$ cat config.mk
export PLATFORM = asap7
export DESIGN_NAME = fetch_pc_stage
export DESIGN_NICKNAME = d
export VERILOG_FILES = /design/src/rtl/fetch_pc_stage.sv
export SDC_FILE = /design/constraint.sdc
export NUM_CORES = 1
export LEC_CHECK = 0
export ABC_AREA = 0
export ABC_CLOCK_PERIOD_IN_PS = 770
export BUFFER_PORTS_ARGS = -buffer_cell BUFx2_ASAP7_75t_R
export CORE_ASPECT_RATIO = 1.2
export CORE_MARGIN = 2
export CORE_UTILIZATION = 45
export CORNER = TC
export CTS_BUF_LIST = BUFx8_ASAP7_75t_R
export DETAILED_ROUTE_END_ITERATION = 12
export GPL_ROUTABILITY_DRIVEN = 1
export PLACE_DENSITY_LB_ADDON = 0.2
export SLEW_MARGIN = 10
export SYNTH_ARGS = -nofsm -noshare
export SYNTH_HDL_FRONTEND = slang
export SYNTH_SLANG_ARGS = --single-unit
export TNS_END_PERCENT = 100
$ cat constraint.sdc
# times in ps, capacitances in fF
create_clock -name clk -period 770 [get_ports clk]
set_clock_uncertainty 5 [all_clocks]
set_input_delay 115.5 -clock clk [delete_from_list [all_inputs] [get_ports clk]]
set_output_delay 115.5 -clock clk [all_outputs]
set_load 1 [all_outputs]
$ cat src/rtl/fetch_pc_stage.sv
// fetch_pc_stage: program counter and IF/ID pipeline register of the MIPS pipeline.
//   Advances the PC while the control unit enables fetching, drives the
//   instruction-memory address, and registers the fetched word with its PC+4.
//   Handles load-use stalls and branch/jump redirects (redirects flush IF/ID).
//
// Ports:
//   clk, reset      rising-edge clock, synchronous active-high reset
//   start_pc        fetch enable from control unit (HALT <-> RUN)
//   stall           hold PC and IF/ID
//   branch_taken    redirect to branch_target (highest priority)
//   branch_target   branch destination byte address ([1:0] ignored)
//   jump            redirect to jump_target
//   jump_target     jump destination byte address ([1:0] ignored)
//   imem_rdata      instruction word at imem_addr (combinational read)
//   imem_addr       current PC
//   if_id_instr     registered instruction (0 = NOP on bubble)
//   if_id_pc4       registered PC+4 of that instruction
//   if_id_valid     IF/ID holds a real instruction
//   fetch_count     instructions loaded valid into IF/ID (PERF_CNT_EN)
//   stall_count     RUN cycles stalled without redirect (PERF_CNT_EN)
//
// Build option: define PERF_CNT_EN to build the performance counters;
//   otherwise fetch_count and stall_count are tied to zero.

module fetch_pc_stage #(
  parameter int unsigned           DATA_WIDTH = 32,
  parameter logic [DATA_WIDTH-1:0] RESET_PC   = 32'h0040_0000
) (
  input  logic                  clk,
  input  logic                  reset,
  input  logic                  start_pc,
  input  logic                  stall,
  input  logic                  branch_taken,
  input  logic [DATA_WIDTH-1:0] branch_target,
  input  logic                  jump,
  input  logic [DATA_WIDTH-1:0] jump_target,
  input  logic [DATA_WIDTH-1:0] imem_rdata,
  output logic [DATA_WIDTH-1:0] imem_addr,
  output logic [DATA_WIDTH-1:0] if_id_instr,
  output logic [DATA_WIDTH-1:0] if_id_pc4,
  output logic                  if_id_valid,
  output logic [31:0]           fetch_count,
  output logic [31:0]           stall_count
);

  typedef enum logic {
    HALT = 1'b0,
    RUN  = 1'b1
  } state_t;

  state_t                r_state;
  logic [DATA_WIDTH-1:0] r_pc;
  logic [DATA_WIDTH-1:0] r_instr;
  logic [DATA_WIDTH-1:0] r_pc4;
  logic                  r_valid;

  logic [DATA_WIDTH-1:0] w_pc_plus4;
  logic [DATA_WIDTH-1:0] w_branch_tgt;
  logic [DATA_WIDTH-1:0] w_jump_tgt;
  logic                  w_redirect;
  logic                  w_load_valid;
  logic                  w_stall_cycle;

  always_comb begin
    w_pc_plus4    = r_pc + DATA_WIDTH'(4);
    w_branch_tgt  = {branch_target[DATA_WIDTH-1:2], 2'b00};
    w_jump_tgt    = {jump_target[DATA_WIDTH-1:2], 2'b00};
    w_redirect    = branch_taken | jump;
    w_load_valid  = (r_state == RUN) & ~w_redirect & ~stall;
    w_stall_cycle = (r_state == RUN) & ~w_redirect & stall;
  end

  // The cycle's action follows the current state; start_pc only selects the
  // state for the following cycle.
  always_ff @(posedge clk) begin
    if (reset) begin
      r_state <= HALT;
      r_pc    <= RESET_PC;
      r_instr <= '0;
      r_pc4   <= '0;
      r_valid <= 1'b0;
    end else begin
      case (r_state)
        HALT: begin
          if (start_pc) r_state <= RUN;
          r_instr <= '0;
          r_valid <= 1'b0;
        end
        RUN: begin
          if (!start_pc) r_state <= HALT;
          if (branch_taken) begin
            r_pc    <= w_branch_tgt;
            r_instr <= '0;
            r_valid <= 1'b0;
          end else if (jump) begin
            r_pc    <= w_jump_tgt;
            r_instr <= '0;
            r_valid <= 1'b0;
          end else if (!stall) begin
            r_pc    <= w_pc_plus4;
            r_instr <= imem_rdata;
            r_pc4   <= w_pc_plus4;
            r_valid <= 1'b1;
          end
        end
        default: r_state <= HALT;
      endcase
    end
  end

`ifdef PERF_CNT_EN
  logic [31:0] r_fetch_cnt;
  logic [31:0] r_stall_cnt;

  always_ff @(posedge clk) begin
    if (reset) begin
      r_fetch_cnt <= '0;
      r_stall_cnt <= '0;
    end else begin
      if (w_load_valid)  r_fetch_cnt <= r_fetch_cnt + 32'd1;
      if (w_stall_cycle) r_stall_cnt <= r_stall_cnt + 32'd1;
    end
  end

  assign fetch_count = r_fetch_cnt;
  assign stall_count = r_stall_cnt;
`else
  logic w_unused_perf;
  assign w_unused_perf = w_load_valid ^ w_stall_cycle;
  assign fetch_count   = '0;
  assign stall_count   = '0;
`endif

  assign imem_addr   = r_pc;
  assign if_id_instr = r_instr;
  assign if_id_pc4   = r_pc4;
  assign if_id_valid = r_valid;

endmodule
==> results of run 1 <==
-- cell families after synthesis --
family | count (synthesis) | synth area share
DFF | 94 | 0.347
buffers and inverters | 210 | 0.157
AOI/OAI and AO/OA | 184 | 0.247
other | 1 | 0.000553
and+or+nand+nor | 192 | 0.218
xor gates and xnor gates | 15 | 0.0308
-- power by group through the flow --
stage,combinational [mW],clock [mW],sequential (mW)
6_report,0.0526,0.0959,0.155
5_1_grt,0.0555,0.102,0.155
3_5_place_dp,0.0519,0,0.160
2_1_floorplan,0.0421,0,0.159
3_3_place_gp,0.0514,0,0.160
4_1_cts,0.0521,0.0969,0.155
-- synthesized netlist by cell type (all sizes together) --
cell	instances	area, µm²
OR5	2	0.233
OR3	32	2.81
OAI21	10	1.17
DFFHQN	94	27.4
NAND2	30	2.62
NOR2	19	1.66
OA211	46	5.37
AOI221	1	0.204
OA22	2	0.292
BUF	109	8.03
AO221	5	0.729
AOI211	2	0.350
XOR2	1	0.160
TIELO	1	0.0437
OA21	26	2.65
AND2	75	6.56
AO32	8	0.933
AO21	72	6.31
XNOR2	14	2.27
AOI21	7	0.816
OR4	9	0.919
NOR3	3	0.481
OA222	1	0.175
AO22	4	0.539
AND3	8	0.700
OR2	14	1.22
INV	101	4.42
-- area by class of cell --
| type | count | area, µm² |
|---|---|---|
| sequential | 94 | 27.4 |
| tie | 68 | 2.97 |
| fill | 1009 | 79.1 |
| multi-input combinational | 391 | 39.2 |
| inverter | 101 | 4.42 |
| clock inverter | 7 | 0.510 |
| clock buffer | 9 | 1.57 |
| timing repair buffer | 192 | 14.0 |
| tap | 106 | 3.09 |
-- layer usage --
metal	vias up	share of wire
M7	-	0
M6	0	0
M5	0	0.070
M4	155	0.12
M3	475	0.45
M2	3252	0.36
M1	2466	-
-- path summary, 6_finish.rpt --
| kind | from | to | slack (ps) | depth (start not counted) |
|---|---|---|---|---|
| min | imem_addr[31]$_SDFFE_PP0P_ | imem_addr[31]$_SDFFE_PP0P_ | 59 | 1 |
| max | jump | imem_addr[25]$_SDFFE_PP0P_ | 315 | 6 |
| max reg2reg | imem_addr[3]$_SDFFE_PP0P_ | imem_addr[31]$_SDFFE_PP0P_ | 367 | 6 |
| min reg2reg | imem_addr[31]$_SDFFE_PP0P_ | imem_addr[31]$_SDFFE_PP0P_ | 59 | 1 |
-- state kept, by name (all words and copies together) (netlist names) --
register and flops:
r_state 1, if_id_valid 1, if_id_pc4 30, imem_addr 30
if_id_instr 32
-- through the flow --
stage / utilization / std cells / total power, mW / hold WS, ps
after floorplan: - / 763 / 0.201 / 54.0
after global placement: 0.529 / 952 / 0.211 / 56.0
after detailed placement: 0.529 / 952 / 0.212 / 58.8
after CTS: 0.541 / 968 / 0.304 / 59.5
after global routing: 0.541 / 968 / 0.312 / 63.7
final: 0.541 / 968 / 0.303 / 58.7
==> impl_metrics.json, run 1 <==
{
  "status": "finished clean",
  "cellLeakagePower_nw": 87.3,
  "grtUsagem3": 0.175,
  "antenna_left": 0,
  "routed_wl_mm": 2.30,
  "place_area_um2": 91.1,
  "routed-wl-m4_um": 275,
  "vias_per_cell": 6.56,
  "path_clk_slew_ps": 17,
  "crit_family": "compound AO/OA/AOI/OAI gates",
  "max_freq_mhz": 2200,
  "dp_hpwl_mm": 1.79,
  "post-place-ws_ps": 264,
  "path_buf_inv": 1,
  "cts_hold_buffers": 0,
  "die_h_um": 18.5,
  "vias": 6348,
  "drtPass1Iterations": 4,
  "htreeDepth": 3,
  "timing.final.ws_setup_ps": 315,
  "synthCells": 696,
  "syn_area_um2": 79.1,
  "required_ps": 813,
  "worstPathMaxFanout": 37,
  "grt_pass1_wl_mm": 3.41,
  "routabilityCongestion": 0.586,
  "post_drt_wl_per_cell_um": 2.38,
  "worstPathArrival_ps": 498,
  "crit_chain": "BUFx2 > NOR2x1 > AO21x1 > AO221x1 > AO21x1 > OA211x2",
  "drtIter0Drc": 130,
  "drc": 0,
  "slew_headroom": 0.242,
  "die_x_um": 16.1,
  "io_buffers": 190,
  "p_int_uw": 220,
  "p_switching_uw": 83.4,
  "synth_cell_types": 33,
  "antenna_cells": 0,
  "maxCapViolations": 0,
  "wl_m3_mm": 1.03,
  "core_um2": 172,
  "m4_usage": 0.0463,
  "cts_buffers": 9,
  "crit_type": "in2reg",
  "cts_tree": "done",
  "top_usage_layer": "M2",
  "hold_class": "reg2reg",
  "yosysWarningCount": 1,
  "finalSetupViolations": 0,
  "cts.sinks": 94,
  "start_util": 0.459,
  "slew_viol_final": 0,
  "final_cell_mix": "BUFx2 (190), INVx1 (103), DFFHQNx1 (94), AND2x2 (75), AO21x1 (71)",
  "start_kind": "input pin",
  "cp_slowest_stage_delay_ps": 107,
  "mostFrequentLayoutCell": "BUFx2",
  "drt-m2-wl_um": 836,
  "clk_path_buf_depth": 2,
  "cts-root-buf": "BUFx8",
  "grtUsageTotal": 0.0904,
  "fin_crit_ps": 455,
  "grt_setup_unrepaired": "no",
  "nets": 959,
  "io_pins": 263,
  "postCtsSetupRepairBufs": 0,
  "end_kind": "flop",
  "die_area_um2": 298,
  "setup_tns_ps": 0,
  "crit_path_top_delay_cell": "AO21x1",
  "vdd_drop_max_v": 0.00110,
  "drive_gt1_frac": 0.448,
  "grtUsagem2": 0.181,
  "grt_pass1_vias": 6027,
  "p_per_area_nw_per_um2": 3250,
  "tightest_slew_ps": 243,
  "pwr-share-comb": 0.173,
  "overflow": 0,
  "yosysSeqAreaShare": 0.347,
  "grt_max_degree": 40,
  "p_sw_frac": 0.275,
  "pwr-share-seq": 0.510,
  "synth.avg_cell_area_um2": 0.114,
  "hold_viol_final": 0,
  "period_share": 0.591,
  "cpMostUsedCell": "AO21x1",
  "cts.repair.resized": 0,
  "clockPowerShare": 0.316,
  "design_area_um2": 93.2,
  "clk_latency_ps": 56,
  "area_delta_synth_final_pct": 17.8,
  "rows": 53,
  "ys_ff_latch": 94
}
(Power assumes the default switching activity.)
==> run 2, diff against run 1 <==
--- a/config.mk
+++ b/config.mk
@@ -6,7 +6,7 @@
 export NUM_CORES = 1
 export LEC_CHECK = 0
 export ABC_AREA = 0
-export ABC_CLOCK_PERIOD_IN_PS = 770
+export ABC_CLOCK_PERIOD_IN_PS = 429
 export BUFFER_PORTS_ARGS = -buffer_cell BUFx2_ASAP7_75t_R
 export CORE_ASPECT_RATIO = 1.2
 export CORE_MARGIN = 2
==> constraint.sdc (replaced) <==
# times in ps, capacitances in fF
create_clock -name clk -period 429 [get_ports clk]
set_clock_uncertainty 5 [all_clocks]
set_input_delay 64.35 -clock clk [delete_from_list [all_inputs] [get_ports clk]]
set_output_delay 64.35 -clock clk [all_outputs]
set_load 1 [all_outputs]
==> run 2 against run 1 <==
Against the previous run: final cell count increased by 1.3%; critical endpoint is now imem_addr[31]$_SDFFE_PP0P_; sequential share of layout area decreased by 0.39 points; critical path depth unchanged; global-route usage decreased by 0.15 points; via count about the same; final area increased by 1.3%; largest cell class unchanged; hold slack got worse by 36 ps; sequential power increased by 79%; clock power increased by 79%; clock-buffer cell count unchanged; utilization increased by 0.73 points.
==> impl_metrics.json, run 2 (synthesis gave the netlist of run 1 again) <==
{
  "status": "finished clean",
  "crit_path_top_delay_cell": "DFFHQNx1",
  "cts.repair.resized": 0,
  "postCtsSetupRepairBufs": 0,
  "vdd_drop_max_v": 0.00192,
  "worstPathMaxFanout": 7,
  "cts-root-buf": "BUFx8",
  "timing.final.ws_setup_ps": 63.3,
  "r2r_start": "imem_addr[2]$_SDFFE_PP0P_",
  "p_sw_frac": 0.274,
  "p_switching_uw": 149,
  "fin_crit_ps": 366,
  "worstPathArrival_ps": 400,
  "die_area_um2": 298,
  "slew_viol_final": 0,
  "grtUsageTotal": 0.0889,
  "cellLeakagePower_nw": 89.2,
  "vias_per_cell": 6.46,
  "drtIter0Drc": 147,
  "path_buf_inv": 0,
  "setup_tns_ps": 0,
  "startpoint": "imem_addr[2]$_SDFFE_PP0P_",
  "grt_setup_unrepaired": "no",
  "required_ps": 463,
  "dp_hpwl_mm": 1.83,
  "drive_gt1_frac": 0.457,
  "die_h_um": 18.5,
  "final_cell_mix": "BUFx2 (190), INVx1 (102), DFFHQNx1 (94), AND2x2 (75), AO21x1 (71)",
  "max_freq_mhz": 2730,
  "cts_hold_buffers": 0,
  "post_drt_wl_per_cell_um": 2.31,
  "drc": 0,
  "crit_chain": "OR5x1 > OR3x1 > OR3x2 > OR5x1 > AO21x1 > AOI221x1",
  "core_um2": 172,
  "antenna_left": 0,
  "drtPass1Iterations": 3,
  "clk_latency_ps": 58,
  "hold_class": "in2reg",
  "routabilityCongestion": 0.589,
  "pwr-share-seq": 0.508,
  "grt_pass1_wl_mm": 3.35,
  "cp_slowest_stage_delay_ps": 71,
  "htreeDepth": 3,
  "slew_headroom": 0.377,
  "grt_max_degree": 40,
  "antenna_cells": 0,
  "fill_cells": 1012,
  "vias": 6342,
  "cts_buffers": 9,
  "end_kind": "flop",
  "area_delta_synth_final_pct": 19.4,
  "start_kind": "flop",
  "p_int_uw": 395,
  "start_util": 0.459,
  "post-place-ws_ps": 66.8,
  "finalSetupViolations": 0,
  "die_x_um": 16.1,
  "overflow": 0,
  "clockPowerShare": 0.315,
  "crit_family": "simple AND/OR/NAND/NOR gates",
  "cts.sinks": 94,
  "path_clk_slew_ps": 22,
  "cpMostUsedCell": "OR5x1",
  "io_pins": 263,
  "grt_pass1_vias": 6032,
  "routed_wl_mm": 2.27,
  "io_buffers": 190,
  "tightest_slew_ps": 199,
  "cts_tree": "done",
  "rows": 53,
  "p_per_area_nw_per_um2": 5770,
  "crit_type": "reg2reg",
  "nets": 973,
  "period_share": 0.852,
  "mostFrequentLayoutCell": "BUFx2",
  "hold_viol_final": 0,
  "pwr-share-comb": 0.177,
  "largest_reg_flops": 32,
  "min-delay-start": "start_pc",
  "clk_path_buf_depth": 2,
  "maxCapViolations": 0
}
==> run 2: changes by cell type in the layout (fill, tap and decap cells not counted), sizes merged <==
| cell | before | now |
|---|---|---|
| BUF | 201 | 215 |
| INV | 108 | 107 |
==> run 2: area by class of cell <==
| cell class | count | area [µm²] | area share |
|---|---|---|---|
| Tie cell | 68 | 2.97 | 0.0315 |
| Clock inverter | 6 | 0.481 | 0.00509 |
| Tap cell | 106 | 3.09 | 0.0327 |
| Inverter | 101 | 4.42 | 0.0468 |
| Clock buffer | 9 | 1.57 | 0.0167 |
| Sequential cell | 94 | 27.4 | 0.290 |
| Multi-Input combinational cell | 391 | 39.2 | 0.415 |
| Timing Repair Buffer | 206 | 15.3 | 0.162 |
==> run 2: metal layers <==
metal	routed length, µm	GRT usage	vias to the layer above
M4	299	0.0487	149
M1	-	-	2495
M2	802	0.180	3191
M7	0	0	-
M5	151	0.0373	0
M6	0	0	0
M3	1010	0.170	507
==> run 2: worst register-to-register path, stage delays in order, from the launching register on <==
cell and delay [ps]:
DFFHQNx1 71, OR5x1 71, OR3x1 43, OR3x2 44
OR5x1 66, AO21x1 32, AOI221x1 16
==> run 2: final timing paths <==
check                          endpoint  slack, ps  depth (start not counted)
max          imem_addr[31]$_SDFFE_PP0P_         63                          6
min                  r_state$_SDFF_PP0_         22                          2
max reg2reg  imem_addr[31]$_SDFFE_PP0P_         63                          6
min reg2reg  imem_addr[31]$_SDFFE_PP0P_         58                          1
==> run 2: stage by stage <==
step	utilization	power [mW]	std cells	cell area [µm²]	hold WS [ps]
2_1_floorplan	-	0.361	763	82.0	54.0
3_3_place_gp	0.536	0.381	966	92.4	56.0
3_5_place_dp	0.536	0.382	966	92.4	56.3
4_1_cts	0.548	0.546	981	94.4	20.7
5_1_grt	0.548	0.559	981	94.4	19.9
6_report	0.548	0.545	981	94.4	22.3
==> run 2: power by group through the flow <==
stage	registers, mW	logic (mW)	clock network [mW]
after floorplan	0.285	0.0756	0
final	0.277	0.0966	0.172
after CTS	0.277	0.0961	0.173
after detailed placement	0.286	0.0958	0
after global placement	0.286	0.0949	0
after global routing	0.277	0.102	0.181
